## src/rtl/prog_loader_pkg.sv

```systemverilog
// prog_loader_pkg: shared types for the UART program loader.
// Optional feature macro: PROG_LOADER_CHECKSUM_EN (adds the CSUM state).
package prog_loader_pkg;

    // Loader states; PL_CSUM is only reachable when the checksum is built in.
    typedef enum logic [2:0] {
        PL_IDLE   = 3'd0,
        PL_LEN_HI = 3'd1,
        PL_LEN_LO = 3'd2,
        PL_DATA   = 3'd3,
        PL_CSUM   = 3'd4,
        PL_DONE   = 3'd5,
        PL_ERROR  = 3'd6
    } pl_state_t;

    // Error codes reported on the err port.
    typedef enum logic [2:0] {
        ERR_NONE    = 3'd0,
        ERR_FRAME   = 3'd1,
        ERR_TIMEOUT = 3'd2,
        ERR_LENGTH  = 3'd3,
        ERR_CSUM    = 3'd4
    } pl_err_t;

    // UART receiver states; RX_BREAK waits for the line to return high
    // after a stop bit that was sampled low.
    typedef enum logic [2:0] {
        RX_IDLE  = 3'd0,
        RX_START = 3'd1,
        RX_DATA  = 3'd2,
        RX_STOP  = 3'd3,
        RX_BREAK = 3'd4
    } rx_state_t;

    // True in the states where a load is in progress.
    function automatic logic pl_is_busy(input pl_state_t s);
        return (s == PL_LEN_HI) || (s == PL_LEN_LO) || (s == PL_DATA) || (s == PL_CSUM);
    endfunction

endpackage

```

## src/rtl/prog_loader_uart_byte_rx.sv

```systemverilog
// uart_byte_rx: 8N1 receiver with a 2-flop synchroniser, start-bit
// validation at mid-bit and mid-bit sampling of data and stop bits.
// byte_valid is a one-cycle pulse with no back-pressure; byte_data and
// frame_err are meaningful only in the cycle byte_valid is high.
module uart_byte_rx
    import prog_loader_pkg::*;
#(
    parameter int CLKS_PER_BIT = 434
) (
    input  logic       clk,
    input  logic       reset,
    input  logic       uart_rx,
    output logic       byte_valid,
    output logic [7:0] byte_data,
    output logic       frame_err
);

    localparam int CNT_W = $clog2(CLKS_PER_BIT + 1);
    localparam logic [CNT_W-1:0] HALF_BIT = CNT_W'((CLKS_PER_BIT - 1) / 2);
    localparam logic [CNT_W-1:0] FULL_BIT = CNT_W'(CLKS_PER_BIT - 1);
    localparam logic [CNT_W-1:0] CNT_ONE  = CNT_W'(1);

    logic             rx_meta;
    logic             rx_sync;
    rx_state_t        state, state_next;
    logic [CNT_W-1:0] cnt, cnt_next;
    logic [2:0]       bit_idx, bit_idx_next;
    logic [7:0]       shift, shift_next;
    logic             valid_next;

    // Two-flop synchroniser; idles high like the line.
    always_ff @(posedge clk or posedge reset) begin
        if (reset) begin
            rx_meta <= 1'b1;
            rx_sync <= 1'b1;
        end else begin
            rx_meta <= uart_rx;
            rx_sync <= rx_meta;
        end
    end

    // Receiver state, bit timing and registered byte outputs.
    always_ff @(posedge clk or posedge reset) begin
        if (reset) begin
            state      <= RX_IDLE;
            cnt        <= '0;
            bit_idx    <= '0;
            shift      <= '0;
            byte_valid <= 1'b0;
            byte_data  <= '0;
            frame_err  <= 1'b0;
        end else begin
            state      <= state_next;
            cnt        <= cnt_next;
            bit_idx    <= bit_idx_next;
            shift      <= shift_next;
            byte_valid <= valid_next;
            frame_err  <= valid_next & ~rx_sync;
            if (valid_next) begin
                byte_data <= shift;
            end
        end
    end

    // Next-state logic: half a bit to the start-bit centre, then one bit per sample.
    always_comb begin
        state_next   = state;
        cnt_next     = cnt;
        bit_idx_next = bit_idx;
        shift_next   = shift;
        valid_next   = 1'b0;
        case (state)
            RX_IDLE: begin
                cnt_next = '0;
                if (!rx_sync) begin
                    state_next = RX_START;
                end
            end
            RX_START: begin
                if (cnt == HALF_BIT) begin
                    cnt_next     = '0;
                    bit_idx_next = '0;
                    state_next   = rx_sync ? RX_IDLE : RX_DATA;
                end else begin
                    cnt_next = cnt + CNT_ONE;
                end
            end
            RX_DATA: begin
                if (cnt == FULL_BIT) begin
                    cnt_next   = '0;
                    shift_next = {rx_sync, shift[7:1]};
                    if (bit_idx == 3'd7) begin
                        state_next = RX_STOP;
                    end else begin
                        bit_idx_next = bit_idx + 3'd1;
                    end
                end else begin
                    cnt_next = cnt + CNT_ONE;
                end
            end
            RX_STOP: begin
                if (cnt == FULL_BIT) begin
                    cnt_next   = '0;
                    valid_next = 1'b1;
                    state_next = rx_sync ? RX_IDLE : RX_BREAK;
                end else begin
                    cnt_next = cnt + CNT_ONE;
                end
            end
            RX_BREAK: begin
                if (rx_sync) begin
                    state_next = RX_IDLE;
                end
            end
            default: state_next = RX_IDLE;
        endcase
    end

endmodule

```

## src/rtl/prog_loader.sv

```systemverilog
// prog_loader: receives a length-prefixed UART byte stream, assembles
// DATA_W-bit words MSB first and writes them to sequential addresses.
// Optional feature macro: PROG_LOADER_CHECKSUM_EN adds a trailing 8-bit
// checksum byte so that the sum of every byte from LEN_HI on is 0x00.
module prog_loader
    import prog_loader_pkg::*;
#(
    parameter int DATA_W       = 16,
    parameter int ADDR_W       = 12,
    parameter int CLKS_PER_BIT = 434,
    parameter int TIMEOUT_CLKS = 500000
) (
    input  logic              clk,
    input  logic              reset,
    input  logic              enable,
    input  logic              uart_rx,
    output logic [ADDR_W-1:0] address,
    output logic [DATA_W-1:0] data,
    output logic              write,
    output logic              busy,
    output logic              done,
    output logic [2:0]        err,
    output logic [ADDR_W:0]   words_written
);

    localparam int BPW   = DATA_W / 8;
    localparam int BC_W  = (BPW > 1) ? $clog2(BPW) : 1;
    localparam int TO_W  = $clog2(TIMEOUT_CLKS + 1);
    localparam int CMP_W = (ADDR_W + 1 > 17) ? ADDR_W + 1 : 17;

    localparam logic [BC_W-1:0]   BC_LAST   = BC_W'(BPW - 1);
    localparam logic [BC_W-1:0]   BC_ONE    = BC_W'(1);
    localparam logic [TO_W-1:0]   TO_LAST   = TO_W'(TIMEOUT_CLKS - 1);
    localparam logic [TO_W-1:0]   TO_ONE    = TO_W'(1);
    localparam logic [ADDR_W:0]   WW_ONE    = (ADDR_W + 1)'(1);
    localparam logic [CMP_W-1:0]  MAX_WORDS = CMP_W'(1) << ADDR_W;

`ifdef PROG_LOADER_CHECKSUM_EN
    localparam pl_state_t AFTER_DATA = PL_CSUM;
`else
    localparam pl_state_t AFTER_DATA = PL_DONE;
`endif

    logic              byte_valid;
    logic [7:0]        rx_byte;
    logic              frame_err;

    pl_state_t         state, state_next;
    pl_err_t           err_q, err_next;
    logic [7:0]        len_hi, len_hi_next;
    logic [ADDR_W:0]   len_q, len_next;
    logic [DATA_W-1:0] asm_q, asm_next, asm_shift;
    logic [BC_W-1:0]   bcnt, bcnt_next;
    logic [TO_W-1:0]   idle_cnt, idle_next;
    logic [ADDR_W:0]   ww_next;
    logic [ADDR_W-1:0] addr_next;
    logic [DATA_W-1:0] data_next;
    logic              write_next;
    logic [CMP_W-1:0]  n_ext;
    logic              word_last;
    logic              timeout_hit;
`ifdef PROG_LOADER_CHECKSUM_EN
    logic [7:0]        csum_q, csum_next, csum_sum;
`endif

    uart_byte_rx #(
        .CLKS_PER_BIT(CLKS_PER_BIT)
    ) u_rx (
        .clk       (clk),
        .reset     (reset),
        .uart_rx   (uart_rx),
        .byte_valid(byte_valid),
        .byte_data (rx_byte),
        .frame_err (frame_err)
    );

    assign busy = pl_is_busy(state);
    assign done = (state == PL_DONE);
    assign err  = err_q;

    // Loader state, assembler, counters and the registered memory write port.
    always_ff @(posedge clk or posedge reset) begin
        if (reset) begin
            state         <= PL_IDLE;
            err_q         <= ERR_NONE;
            len_hi        <= '0;
            len_q         <= '0;
            asm_q         <= '0;
            bcnt          <= '0;
            idle_cnt      <= '0;
            words_written <= '0;
            address       <= '0;
            data          <= '0;
            write         <= 1'b0;
`ifdef PROG_LOADER_CHECKSUM_EN
            csum_q        <= '0;
`endif
        end else begin
            state         <= state_next;
            err_q         <= err_next;
            len_hi        <= len_hi_next;
            len_q         <= len_next;
            asm_q         <= asm_next;
            bcnt          <= bcnt_next;
            idle_cnt      <= idle_next;
            words_written <= ww_next;
            address       <= addr_next;
            data          <= data_next;
            write         <= write_next;
`ifdef PROG_LOADER_CHECKSUM_EN
            csum_q        <= csum_next;
`endif
        end
    end

    // Next-state logic; priority: abort, frame error, byte, timeout, last word.
    always_comb begin
        state_next  = state;
        err_next    = err_q;
        len_hi_next = len_hi;
        len_next    = len_q;
        asm_next    = asm_q;
        bcnt_next   = bcnt;
        idle_next   = '0;
        ww_next     = words_written;
        addr_next   = address;
        data_next   = data;
        write_next  = 1'b0;
`ifdef PROG_LOADER_CHECKSUM_EN
        csum_next   = csum_q;
        csum_sum    = csum_q + rx_byte;
`endif
        n_ext       = CMP_W'({len_hi, rx_byte});
        asm_shift   = (asm_q << 8) | DATA_W'(rx_byte);
        word_last   = ((words_written + WW_ONE) == len_q);
        timeout_hit = ((state == PL_LEN_LO) || (state == PL_DATA) || (state == PL_CSUM))
                      && (idle_cnt == TO_LAST);

        // The idle counter runs between bytes once the header has started.
        if (busy && !byte_valid && (state != PL_LEN_HI)) begin
            idle_next = idle_cnt + TO_ONE;
        end

        // Word count follows the write strobe by one cycle.
        if (write) begin
            ww_next = words_written + WW_ONE;
        end

        case (state)
            PL_IDLE: begin
                err_next    = ERR_NONE;
                len_hi_next = '0;
                len_next    = '0;
                asm_next    = '0;
                bcnt_next   = '0;
                ww_next     = '0;
`ifdef PROG_LOADER_CHECKSUM_EN
                csum_next   = '0;
`endif
                if (enable) begin
                    state_next = PL_LEN_HI;
                end
            end
            PL_LEN_HI, PL_LEN_LO, PL_DATA, PL_CSUM: begin
                if (!enable) begin
                    state_next = PL_IDLE;
                    err_next   = ERR_NONE;
                end else if (byte_valid && frame_err) begin
                    state_next = PL_ERROR;
                    err_next   = ERR_FRAME;
                end else if (byte_valid) begin
`ifdef PROG_LOADER_CHECKSUM_EN
                    csum_next = csum_sum;
`endif
                    case (state)
                        PL_LEN_HI: begin
                            len_hi_next = rx_byte;
                            state_next  = PL_LEN_LO;
                        end
                        PL_LEN_LO: begin
                            if (n_ext > MAX_WORDS) begin
                                state_next = PL_ERROR;
                                err_next   = ERR_LENGTH;
                            end else if (n_ext == '0) begin
                                state_next = AFTER_DATA;
                            end else begin
                                len_next   = n_ext[ADDR_W:0];
                                state_next = PL_DATA;
                            end
                        end
                        PL_DATA: begin
                            asm_next = asm_shift;
                            if (bcnt == BC_LAST) begin
                                bcnt_next  = '0;
                                write_next = 1'b1;
                                addr_next  = words_written[ADDR_W-1:0];
                                data_next  = asm_shift;
                            end else begin
                                bcnt_next = bcnt + BC_ONE;
                            end
                        end
                        default: begin
`ifdef PROG_LOADER_CHECKSUM_EN
                            if (csum_sum == 8'h00) begin
                                state_next = PL_DONE;
                            end else begin
                                state_next = PL_ERROR;
                                err_next   = ERR_CSUM;
                            end
`else
                            state_next = PL_DONE;
`endif
                        end
                    endcase
                end else if (timeout_hit) begin
                    state_next = PL_ERROR;
                    err_next   = ERR_TIMEOUT;
                end else if ((state == PL_DATA) && write && word_last) begin
                    state_next = AFTER_DATA;
                end
            end
            PL_DONE, PL_ERROR: begin
                if (!enable) begin
                    state_next = PL_IDLE;
                    err_next   = ERR_NONE;
                end
            end
            default: state_next = PL_IDLE;
        endcase
    end

endmodule
```

## config.mk

```make
export PLATFORM = asap7
export DESIGN_NAME = prog_loader
export DESIGN_NICKNAME = d
export VERILOG_FILES = /design/src/rtl/prog_loader_pkg.sv /design/src/rtl/prog_loader_uart_byte_rx.sv /design/src/rtl/prog_loader.sv
export SDC_FILE = /design/constraint.sdc
export NUM_CORES = 1
export LEC_CHECK = 0
export BUFFER_PORTS_ARGS = -buffer_cell BUFx4_ASAP7_75t_R
export CORE_AREA = 1 1 13.5 13.7
export CORNER = TC
export DETAILED_ROUTE_END_ITERATION = 7
export DIE_AREA = 0 0 14.5 14.7
export GPL_TIMING_DRIVEN = 0
export PLACE_DENSITY = 0.95
export SETUP_SLACK_MARGIN = 40.0
export SLEW_MARGIN = 10
export SYNTH_ARGS = -nofsm -noshare
export SYNTH_HDL_FRONTEND = slang
export SYNTH_SLANG_ARGS = --single-unit
```

## constraint.sdc

```tcl
# times in ps, capacitances in fF
create_clock -name clk -period 1690 [get_ports clk]
set_clock_uncertainty 15 [all_clocks]
set_input_delay 169 -clock clk [delete_from_list [all_inputs] [get_ports clk]]
set_output_delay 169 -clock clk [all_outputs]
set_load 1 [all_outputs]
```

==> impl_summary.log, run 1 <==
INFO  metric final_layout_size_suffix_gt1_frac = 0.290
INFO  metric vias_per_cell = around 7
INFO  metric fin_area = approximately 120 um^2
INFO  metric fp-row-count = 46
INFO  metric detailed_place_hpwl = between 1 and 1.5 mm
INFO  metric startpoint_type = flip-flop
INFO  metric fillers = ~670
INFO  metric crit_chain = BUFx2 > AND2x2 > XNOR2x2 > INVx1 > BUFx4
INFO  metric synthesis.area = 101 um^2
INFO  metric cellPowerDensity = 1830 mW/mm^2
INFO  metric area_share_of_the_leading_cell_type_in_the_synthesized_netlist = 0.491
INFO  metric cts_tree = built
INFO  metric gr-usage-all-layers = 0.112
INFO  metric detail_route.drc_violations = 0
INFO  metric global_route_wire_length_before_repair = 3.08 mm
INFO  metric finish.cell_count_without_fillers = 986
INFO  metric timing_worst_slew_pin_value = 92.3 ps
INFO  metric overflow = 0
INFO  metric yosys_warnings = 1
INFO  metric die_h = 14.7 um
INFO  metric fin_nets = 885
INFO  metric clock_tree.buffer_depth = 2
INFO  metric required = approximately 1500 ps
INFO  metric tns = 0 ps
INFO  metric vdd_ir_drop_max = 0.839 mV
INFO  metric finalCoreUtilization = 0.783
INFO  metric cts_setup_buffers = 0
INFO  metric final_worst_path_period_share = 0.289
INFO  metric dominant_cell_type_by_area_after_synthesis = DFFASRHQNx1
INFO  metric route.final.wire_length = 1.85 mm
INFO  metric cts_num_sinks = 131
INFO  metric postSynth.asyncResetShare = 1.00
INFO  metric synthMostInstantiatedCell = DFFASRHQNx1
INFO  metric slew_headroom = 0.712
INFO  metric timing.setup.critical_path_class = reg -> out
INFO  metric clk_pin_slew_worst_paths = 17 ps
INFO  metric power.static_leakage = between 90 and 100 nW
INFO  metric clock-root-buffer = BUFx4
INFO  metric boundary_pin_count = 51
INFO  metric synth-seq-area-share = 0.491
INFO  metric path_buf_inv = 3
INFO  metric critPathSlowestCell = DFFASRHQNx1
INFO  metric post-place-cells = 954
INFO  metric syn_inst = 681
INFO  metric cp_slowest_stage_delay = around 54 ps
INFO  metric critical_path_arrival = between 300 and 400 ps
INFO  metric pin_count_of_the_biggest_net_entering_global_routing = 37
INFO  metric insertion_delay_of_the_later_clocked_pin_in_the_worst_skew_pair = about 86 ps
INFO  metric vias = 6907
INFO  metric core-area = 155 um^2
INFO  metric postCtsResizedCells = 0
INFO  metric synthDistinctLibCells = 36
INFO  metric die_area = 213 um^2
INFO  metric routabilityCongestion = around 0.54
INFO  metric post_dp_cell_area = about 120 um^2
INFO  metric netlist_top_cells_area = DFFASRHQNx1 49%, NAND2x1 7.3%, OA21x2 5.2%
INFO  metric synth.ff_latch_count = 131
INFO  metric layout_setup_ws = 1202 ps
INFO  metric endpoint_kind = output pin
INFO  metric final_hold_violation_count = 0
INFO  metric route.detailed.wl_per_inst = 1.88 um
INFO  metric critical-path-top-delay-family = buffers and inverters
INFO  metric run_status = finished clean
INFO  metric dp_worst_setup_slack = approximately 1300 ps
INFO  metric port-buffer-count = 48
INFO  metric floorplan.die.width = 14.5 um
INFO  metric max_freq = 2.05 GHz
INFO  metric synth_commonest_cells = 131 x DFFASRHQNx1, 84 x NAND2x1, 67 x INVx1
INFO  metric diodes = 0
INFO  metric setup-violations-final = 0
INFO  metric critical_path.max_fanout = 9
INFO  metric maxCapViolations = 0
INFO  metric number_of_global_route_vias_before_repair = 6415
INFO  metric hold_class = reg -> reg
INFO  metric cts_made_buffers = 17
INFO  metric initial_utilization = 0.653
INFO  metric rsz0062_at_grt = false
INFO  metric synth_flop_cell = DFFASRHQNx1
INFO  metric dr.first_iter.drc_count = 167
INFO  metric final.hold.worst_slack = ~34 ps
INFO  metric finalWorstPathRequiredPeriod = about 490 ps
INFO  metric design_power_total = 0.222 mW
INFO  metric hold_buffers = 0
INFO  metric slew_viol_final = 0
INFO  metric synth.avg_cell_area = 0.148 um^2
INFO  metric area.growth.synth_to_final = 20.0%
INFO  metric first_pass_iters = 4
INFO  metric ant_nets = 0
INFO  metric cts.htree.levels = 4
==> layout by cell type (no fill, tap or decap), types with 16 or more instances in the layout <==
master	instances
AND3x1	43
OR3x1	32
OAI21x1	30
TIEHIx1	131
INVx1	66
BUFx4	49
OA21x2	52
BUFx10	16
XNOR2x2	17
NOR2x1	26
AO21x1	20
BUFx2	28
NAND2x1	84
AND2x2	39
DFFASRHQNx1	131
AOI21x1	18
==> cell type report <==
cell class                      count  area [um^2]  share of cell area
Inverter                           67         2.97              0.0245
Clock inverter                     15         2.54              0.0209
Clock buffer                       17         3.37              0.0278
Buffer                             33         2.68              0.0221
Tie cell                          132         5.77              0.0476
Multi-Input combinational cell    448         45.8               0.377
Tap cell                           92         2.68              0.0221
Timing Repair Buffer               51         5.86              0.0483
Sequential cell                   131         49.7               0.409
==> registers in the layout, indices dropped and copies added (netlist names) <==
register	flops
idle_cnt	19
data	16
len_q	13
words_written	13
address	12
u_rx.cnt	9
asm_q	8
len_hi	8
u_rx.byte_data	8
u_rx.shift	8
state	3
u_rx.bit_idx	3
u_rx.state	3
err	2
bcnt	1
u_rx.byte_valid	1
u_rx.frame_err	1
u_rx.rx_meta	1
u_rx.rx_sync	1
write	1
==> where the power goes <==
group | switching [mW] | total (mW) | internal (mW)
logic | 0.0367 | 0.0634 | 0.0267
clock network | 0.0428 | 0.0893 | 0.0465
registers | 0.00510 | 0.0688 | 0.0637
==> metal layers <==
metal / global-route usage / vias to the layer above / wire length [um]
M1: - / 2545 / -
M2: 0.246 / 3854 / 613
M3: 0.245 / 462 / 1020
M4: 0.0287 / 46 / 181
M5: 0.0250 / 0 / 36
M6: 0 / 0 / 0
M7: 0 / - / 0
==> worst paths after layout <==
check | endpoint | startpoint | depth (start not counted) | slack (ps)
max | busy | state[0] | 5 | 1202
min | u_rx.rx_sync | u_rx.rx_meta | 1 | 34
max reg2reg | idle_cnt[18] | idle_cnt[0] | 6 | 1271
min reg2reg | u_rx.rx_sync | u_rx.rx_meta | 1 | 34
max in group asynchronous | idle_cnt[13] | reset | 5 | 1424
min in group asynchronous | data[13] | reset | 2 | 91
==> kinds of logic (layout without fill, tap and decap cells) <==
logic type      count (synthesis)  after routing  synth area share
flops                         131            131             0.491
simple gates                  279            279             0.254
other cells                     2            132          0.000865
xor+xnor                       32             32            0.0509
compound gates                137            137             0.148
buf+inv                       100            183            0.0555
==> worst reg2reg max path, delay by kind of cell, from the launching register on <==
| family | cells | stage delay (ps) |
|---|---|---|
| and+or+nand+nor | 5 | 271 |
| xor gates and xnor gates | 1 | 38 |
| DFF | 1 | 77 |
(Power assumes the default switching activity.)
==> run 2: changes to the inputs <==
- ABC_AREA: not set -> 1
- CORE_AREA: 1 1 13.5 13.7 -> 1 1 14.4 14.6
- DIE_AREA: 0 0 14.5 14.7 -> 0 0 15.4 15.6
- PLACE_DENSITY: 0.95 -> 0.92
- clock period: 1690 -> 460 ps (I/O delays scaled with it)
==> run 2 against run 1 <==
  * Synthesized cell count up 12%
  * Cell area up 4.5%
  * Die area up 13%
  * Non-clock buffer count up 1
  * First-iteration DRC count up 43%
  * Hold slack worse by 30 ps
  * Sequential power rose to 3.6 times the previous value
  * Combinational power rose to 4.4 times the previous value
  * Clock power rose to 3.7 times the previous value
  * Core utilization down 7.9 points
  * Largest cell class unchanged
  * Highest routed layer unchanged
==> impl_summary.log, run 2 <==
INFO  metric overflow = 0
INFO  metric clk_pin_slew_worst_paths = 15 ps
INFO  metric endpoint_kind = output pin
INFO  metric clock_tree.buffer_depth = 2
INFO  metric startpoint_type = flip-flop
INFO  metric power.static_leakage = 101 nW
INFO  metric ant_nets = 0
INFO  metric synthDistinctLibCells = roughly 40
INFO  metric rsz0062_at_grt = false
INFO  metric fillers = 796
INFO  metric vias = 7051
INFO  metric postSynth.asyncResetShare = 1.00
INFO  metric synthMostInstantiatedCell = DFFASRHQNx1
INFO  metric route.final.wire_length = ~1.8 mm
INFO  metric required = 399 ps
INFO  metric largest_register_ffs = 19
INFO  metric crit_chain = BUFx6f > AND2x4 > NOR2x2 > INVx2 > NAND2x2 > BUFx2 > BUFx4
INFO  metric detailed_place_hpwl = 1.39 mm
INFO  metric syn_inst = 763
INFO  metric finalWorstPathRequiredPeriod = between 300 and 400 ps
INFO  metric postCtsResizedCells = 0
INFO  metric synth_flop_cell = DFFASRHQNx1
INFO  metric cts.htree.levels = 4
INFO  metric final_hold_violation_count = 0
INFO  metric fin_nets = a little under 1000
INFO  metric number_of_global_route_vias_before_repair = 6522
INFO  metric critical_path_arrival = 334 ps
INFO  metric yosys_warnings = 1
INFO  metric routabilityCongestion = 0.586
INFO  metric port-buffer-count = 49
INFO  metric area.growth.synth_to_final = 18.9%
INFO  metric synth.avg_cell_area = approximately 0.14 um^2
INFO  metric layout.area.seq = 49.7 um^2
INFO  metric run_status = finished clean
INFO  metric vdd_ir_drop_max = 2.85 mV
INFO  metric cts_tree = built
INFO  metric synth-seq-area-share = 0.466
INFO  metric cellPowerDensity = 6810 mW/mm^2
INFO  metric critical-path-top-delay-family = buffers and inverters
INFO  metric finish.cell_count_without_fillers = 1082
INFO  metric finalCoreUtilization = 0.704
INFO  metric slew_viol_final = 0
INFO  metric design_power_total = 0.863 mW
INFO  metric footprint_of_the_multi_input_gates = around 48 um^2
INFO  metric die_h = roughly 16 um
INFO  metric slew_headroom = 0.700
INFO  metric path_buf_inv = 4
INFO  metric layout_common_cells = 131 x DFFASRHQNx1, 131 x TIEHIx1, 117 x INVx1, 86 x NOR2x1, 73 x AO21x1
INFO  metric core-area = around 180 um^2
INFO  metric synth_commonest_cells = 131 x DFFASRHQNx1, 118 x INVx1, 86 x NOR2x1
INFO  metric cts_num_sinks = between 100 and 150
INFO  metric pin_count_of_the_biggest_net_entering_global_routing = 57
INFO  metric maxCapViolations = 0
INFO  metric first_pass_iters = 3
INFO  metric boundary_pin_count = 51
INFO  metric cts_made_buffers = 17
INFO  metric gr-usage-all-layers = 0.0956
INFO  metric netlist_top_cells_area = DFFASRHQNx1 47%, NOR2x1 7.1%, AO21x1 6.0%
INFO  metric dr.first_iter.drc_count = 238
INFO  metric final_layout_size_suffix_gt1_frac = 0.212
INFO  metric fp-row-count = 50
INFO  metric insertion_delay_of_the_later_clocked_pin_in_the_worst_skew_pair = 84 ps
INFO  metric timing.setup.critical_path_class = reg -> out
INFO  metric floorplan.die.width = 15.4 um
INFO  metric global_route_wire_length_before_repair = ~3.0 mm
INFO  metric initial_utilization = 0.592
INFO  metric tns = 0 ps
INFO  metric route.detailed.wl_per_inst = 1.68 um
INFO  metric die_area = 240 um^2
INFO  metric area_share_of_the_leading_cell_type_in_the_synthesized_netlist = 0.466
INFO  metric clock-root-buffer = BUFx4
INFO  metric diodes = 0
INFO  metric synth.ff_latch_count = 131
INFO  metric final_worst_path_period_share = 0.858
INFO  metric post-place-cells = ~1000
INFO  metric dominant_cell_type_by_area_after_synthesis = DFFASRHQNx1
INFO  metric top_register = idle_cnt
INFO  metric reg_top3 = idle_cnt (19), data (16)
INFO  metric hold_class = in -> reg
INFO  metric critical_path.max_fanout = 10
INFO  metric vias_per_cell = roughly 6.5
INFO  metric setup-violations-final = 0
INFO  metric synthesis.area = ~110 um^2
INFO  metric timing_worst_slew_pin_value = 96.0 ps
INFO  metric max_freq = about 2.5 GHz
INFO  metric cp_slowest_stage_delay = between 60 and 70 ps
INFO  metric detail_route.drc_violations = 0
INFO  metric critPathSlowestCell = DFFASRHQNx1
-- run 2: changes by cell type after synthesis, sizes merged, moves of 9 or more --
cell and change:
OR3 -16, NAND2 -25, XNOR2 -18, AO21 +60, OA21 -41, OR2 -9, AOI21 +10, INV +61
NOR2 +66, AND2 -10, AND3 +10
-- run 2: worst paths after layout --
kind | startpoint | to | slack, ps | cells after the start
max | state[2] | busy | 65 | 7
min | enable | err[0] | 5 | 4
max reg2reg | words_written[3] | state[2] | 85 | 11
min reg2reg | u_rx.rx_meta | u_rx.rx_sync | 31 | 1
max in group asynchronous | reset | words_written[7] | 273 | 7
min in group asynchronous | reset | idle_cnt[17] | 15 | 5
-- run 2: worst min-delay path: stages --
cell and delay, ps:
BUFx4 24, AND2x2 25, NAND2x1 12, OAI21x1 9
-- run 2: cell type report --
class,instances,share of cell area
Sequential cell,131,0.392
Clock buffer,19,0.0296
Clock inverter,13,0.0113
Tap cell,100,0.0230
Inverter,128,0.0465
Buffer,28,0.0227
Timing Repair Buffer,57,0.0498
Tie cell,132,0.0456
Multi-Input combinational cell,474,0.380
-- run 2: routing by layer --
| metal | track usage | up-vias | wire length [um] |
|---|---|---|---|
| M7 | 0 | - | 0 |
| M6 | 0 | 0 | 0 |
| M5 | 0.0254 | 0 | 37 |
| M4 | 0.0203 | 40 | 160 |
| M3 | 0.212 | 416 | 993 |
| M2 | 0.207 | 3856 | 625 |
| M1 | - | 2739 | - |
-- run 2: per-stage QoR --
stage                     cell area, um^2  hold WS, ps  worst slack, ps
after detailed placement              121         32.0             90.0
final                                 127         4.79             65.3
after floorplan                       112         20.6              116
after CTS                             127        0.389             65.0
after global placement                120         32.0             68.5
after global routing                  127        0.954             53.4
-- run 2: where the power goes --
part           leakage [nW]  internal, mW  switching [mW]
combinational          74.9         0.109           0.172
sequential             19.1         0.233          0.0157
clock                  7.05         0.183           0.150
total                   101         0.526           0.337
-- run 2: logic make-up (layout without fill, tap and decap cells) --
kind of cell	Yosys count	after routing	share of synthesized area
flip-flops	131	131	0.466
AND/OR/NAND/NOR	286	286	0.260
XOR/XNOR	14	14	0.0211
buffers and inverters	156	245	0.0818
other	2	132	0.000821
AO/OA/AOI/OAI	174	174	0.170
-- run 2: timing repair --
action                    4_1_cts  5_1_grt
setup buffers                   0        0
hold endpoints to repair       31        3
hold buffers                    5        1
==> run 3: changes to the inputs <==
- HOLD_SLACK_MARGIN: not set -> 10.0
==> run 3 against run 2 <==
  * Combinational power about the same
  * Global-route usage is essentially flat
  * Cell area rose by 0.12%
  * Sequential share of layout area barely moved
  * Clock power about the same
  * Largest power group unchanged
  * Routed wire length rose by 0.55%
  * Critical path depth did not move
  * Maximum frequency up 0.11%
  * Final cell count is 0.18% higher
  * First-iteration DRC count is 0.84% lower
  * Hold slack better by 7.7 ps
==> impl_summary.log, run 3 (synthesis gave the netlist of run 2 again) <==
INFO  metric cts_num_sinks = 131
INFO  metric top_register = idle_cnt
INFO  metric power.static_leakage = a little over 100 nW
INFO  metric depth_of_the_worst_register_to_register_path = 11
INFO  metric die_area = roughly 240 um^2
INFO  metric vias = between 7000 and 8000
INFO  metric number_of_global_route_vias_before_repair = 6572
INFO  metric boundary_pin_count = 51
INFO  metric layout_common_cells = 131 x DFFASRHQNx1, 131 x TIEHIx1, 117 x INVx1, 86 x NOR2x1, 73 x AO21x1
INFO  metric cellPowerDensity = roughly 6800 mW/mm^2
INFO  metric cts.htree.levels = 4
INFO  metric largest_register_ffs = 19
INFO  metric core-area = 180 um^2
INFO  metric routabilityCongestion = a little under 0.6
INFO  metric endpoint_kind = output pin
INFO  metric pwr-share-clk = 0.386
INFO  metric finalWorstPathRequiredPeriod = 394 ps
INFO  metric post-place-cells = approximately 1000
INFO  metric max_freq = 2.54 GHz
INFO  metric vdd_ir_drop_max = 2.85 mV
INFO  metric pwr-share-seq = 0.288
INFO  metric setup-violations-final = 0
INFO  metric floorplan.die.width = about 15 um
INFO  metric diodes = 0
INFO  metric reg2reg_launch_point = words_written[3]
INFO  metric clk_pin_slew_worst_paths = 15 ps
INFO  metric route.detailed.wl_per_inst = 1.69 um
INFO  metric first_pass_iters = 4
INFO  metric initial_utilization = 0.592
INFO  metric detail_route.drc_violations = 0
INFO  metric route.final.wire_length = 1.83 mm
INFO  metric insertion_delay_of_the_later_clocked_pin_in_the_worst_skew_pair = 85 ps
INFO  metric vias_per_cell = ~6.6
INFO  metric final_layout_size_suffix_gt1_frac = 0.213
INFO  metric fin_nets = 975
INFO  metric critical_path_arrival = 333 ps
INFO  metric global_route_wire_length_before_repair = between 3 and 4 mm
INFO  metric reg_top3 = idle_cnt (19), data (16)
INFO  metric combinational_share_of_power = 0.326
INFO  metric slew_viol_final = 0
INFO  metric clock-root-buffer = BUFx4
INFO  metric ant_nets = 0
INFO  metric port-buffer-count = slightly below 50
INFO  metric r2r_slack = 85 ps
INFO  metric final_hold_violation_count = 0
INFO  metric final_worst_path_period_share = 0.857
INFO  metric intPower = 0.526 mW
INFO  metric area.growth.synth_to_final = 19.0%
INFO  metric hold_class = in -> async
INFO  metric pin_count_of_the_biggest_net_entering_global_routing = 57
INFO  metric detailed_place_hpwl = ~1.4 mm
INFO  metric fp-row-count = 50
INFO  metric postCtsResizedCells = 0
INFO  metric run_status = finished clean
INFO  metric cts_made_buffers = 17
INFO  metric design_power_total = 0.863 mW
INFO  metric overflow = 0
INFO  metric timing.setup.critical_path_class = reg -> out
INFO  metric switchingPower = 0.337 mW
INFO  metric finish.cell_count_without_fillers = 1084
INFO  metric maxCapViolations = 0
INFO  metric required = 399 ps
INFO  metric gr-usage-all-layers = 0.0960
INFO  metric timing_worst_slew_pin_value = 144 ps
INFO  metric startpoint_type = flip-flop
INFO  metric switching_share = 0.391
INFO  metric critical_path.max_fanout = 10
INFO  metric slew_headroom = 0.550
INFO  metric cts_tree = built
INFO  metric clock_tree.buffer_depth = 2
INFO  metric dr.first_iter.drc_count = 236
INFO  metric die_h = roughly 16 um
INFO  metric tns = 0 ps
INFO  metric reg2reg_to = state[2]
INFO  metric final.hold.worst_slack = 12.5 ps
INFO  metric rsz0062_at_grt = false
==> run 3: cell types whose count changed in the layout (fill, tap and decap cells not counted) <==
cell and delta:
BUFx2 +2
==> run 3: layer usage <==
| metal | up-vias | wire (um) | global-route usage |
|---|---|---|---|
| M1 | 2743 | - | - |
| M2 | 3902 | 629 | 0.208 |
| M3 | 430 | 998 | 0.214 |
| M4 | 49 | 165 | 0.0201 |
| M5 | 0 | 34 | 0.0246 |
| M6 | 0 | 0 | 0 |
| M7 | - | 0 | 0 |
==> run 3: what timing repair did <==
item / 4_1_cts / 5_1_grt
setup buffers: 0 / 0
hold endpoints to repair: 32 / 0
endpoints found under the setup margin: 0 / 0
hold buffers: 8 / 0
==> run 3: worst max-delay path by stage <==
| stage | start | cells after the start | slack [ps] | end |
|---|---|---|---|---|
| floorplan | words_written[3] | 11 | 116 | state[2] |
| global placement | reset | 2 | 69 | u_rx.rx_sync |
| detailed placement | words_written[3] | 11 | 90 | state[2] |
| CTS | state[2] | 7 | 65 | busy |
| global route | state[2] | 7 | 53 | busy |
| finish | state[2] | 7 | 66 | busy |
==> run 3: metrics by stage <==
| stage | area (um^2) | worst slack [ps] | util |
|---|---|---|---|
| after global placement | 120 | 68.5 | 0.668 |
| after CTS | 127 | 65.0 | 0.705 |
| after floorplan | 112 | 116 | - |
| final | 127 | 65.8 | 0.705 |
| after global routing | 127 | 53.4 | 0.705 |
| after detailed placement | 121 | 90.0 | 0.673 |
==> run 3: cell type report <==
cell class	instances	area (um^2)
clock inverters	13	1.43
flip-flops and latches	131	49.7
well taps	100	2.92
repair buffers	59	6.46
inverters	128	5.89
plain buffers	28	2.87
fillers	802	53.2
clock buffers	19	3.75
multi-input cells	474	48.1
tie cells	132	5.77
==> run 3: worst max-delay path, cell delays in order, from the launching register on <==
cell	delay (ps)
DFFASRHQNx1	61
BUFx6f	26
AND2x4	25
NOR2x2	13
INVx2	16
NAND2x2	25
BUFx2	44
BUFx4	36
==> run 3: power by group through the flow <==
stage | Clock [mW] | Combinational, mW | Sequential, mW
5_1_grt | 0.346 | 0.294 | 0.250
6_report | 0.333 | 0.281 | 0.249
4_1_cts | 0.335 | 0.280 | 0.249
2_1_floorplan | 0 | 0.243 | 0.251
3_3_place_gp | 0 | 0.272 | 0.253
3_5_place_dp | 0 | 0.277 | 0.254
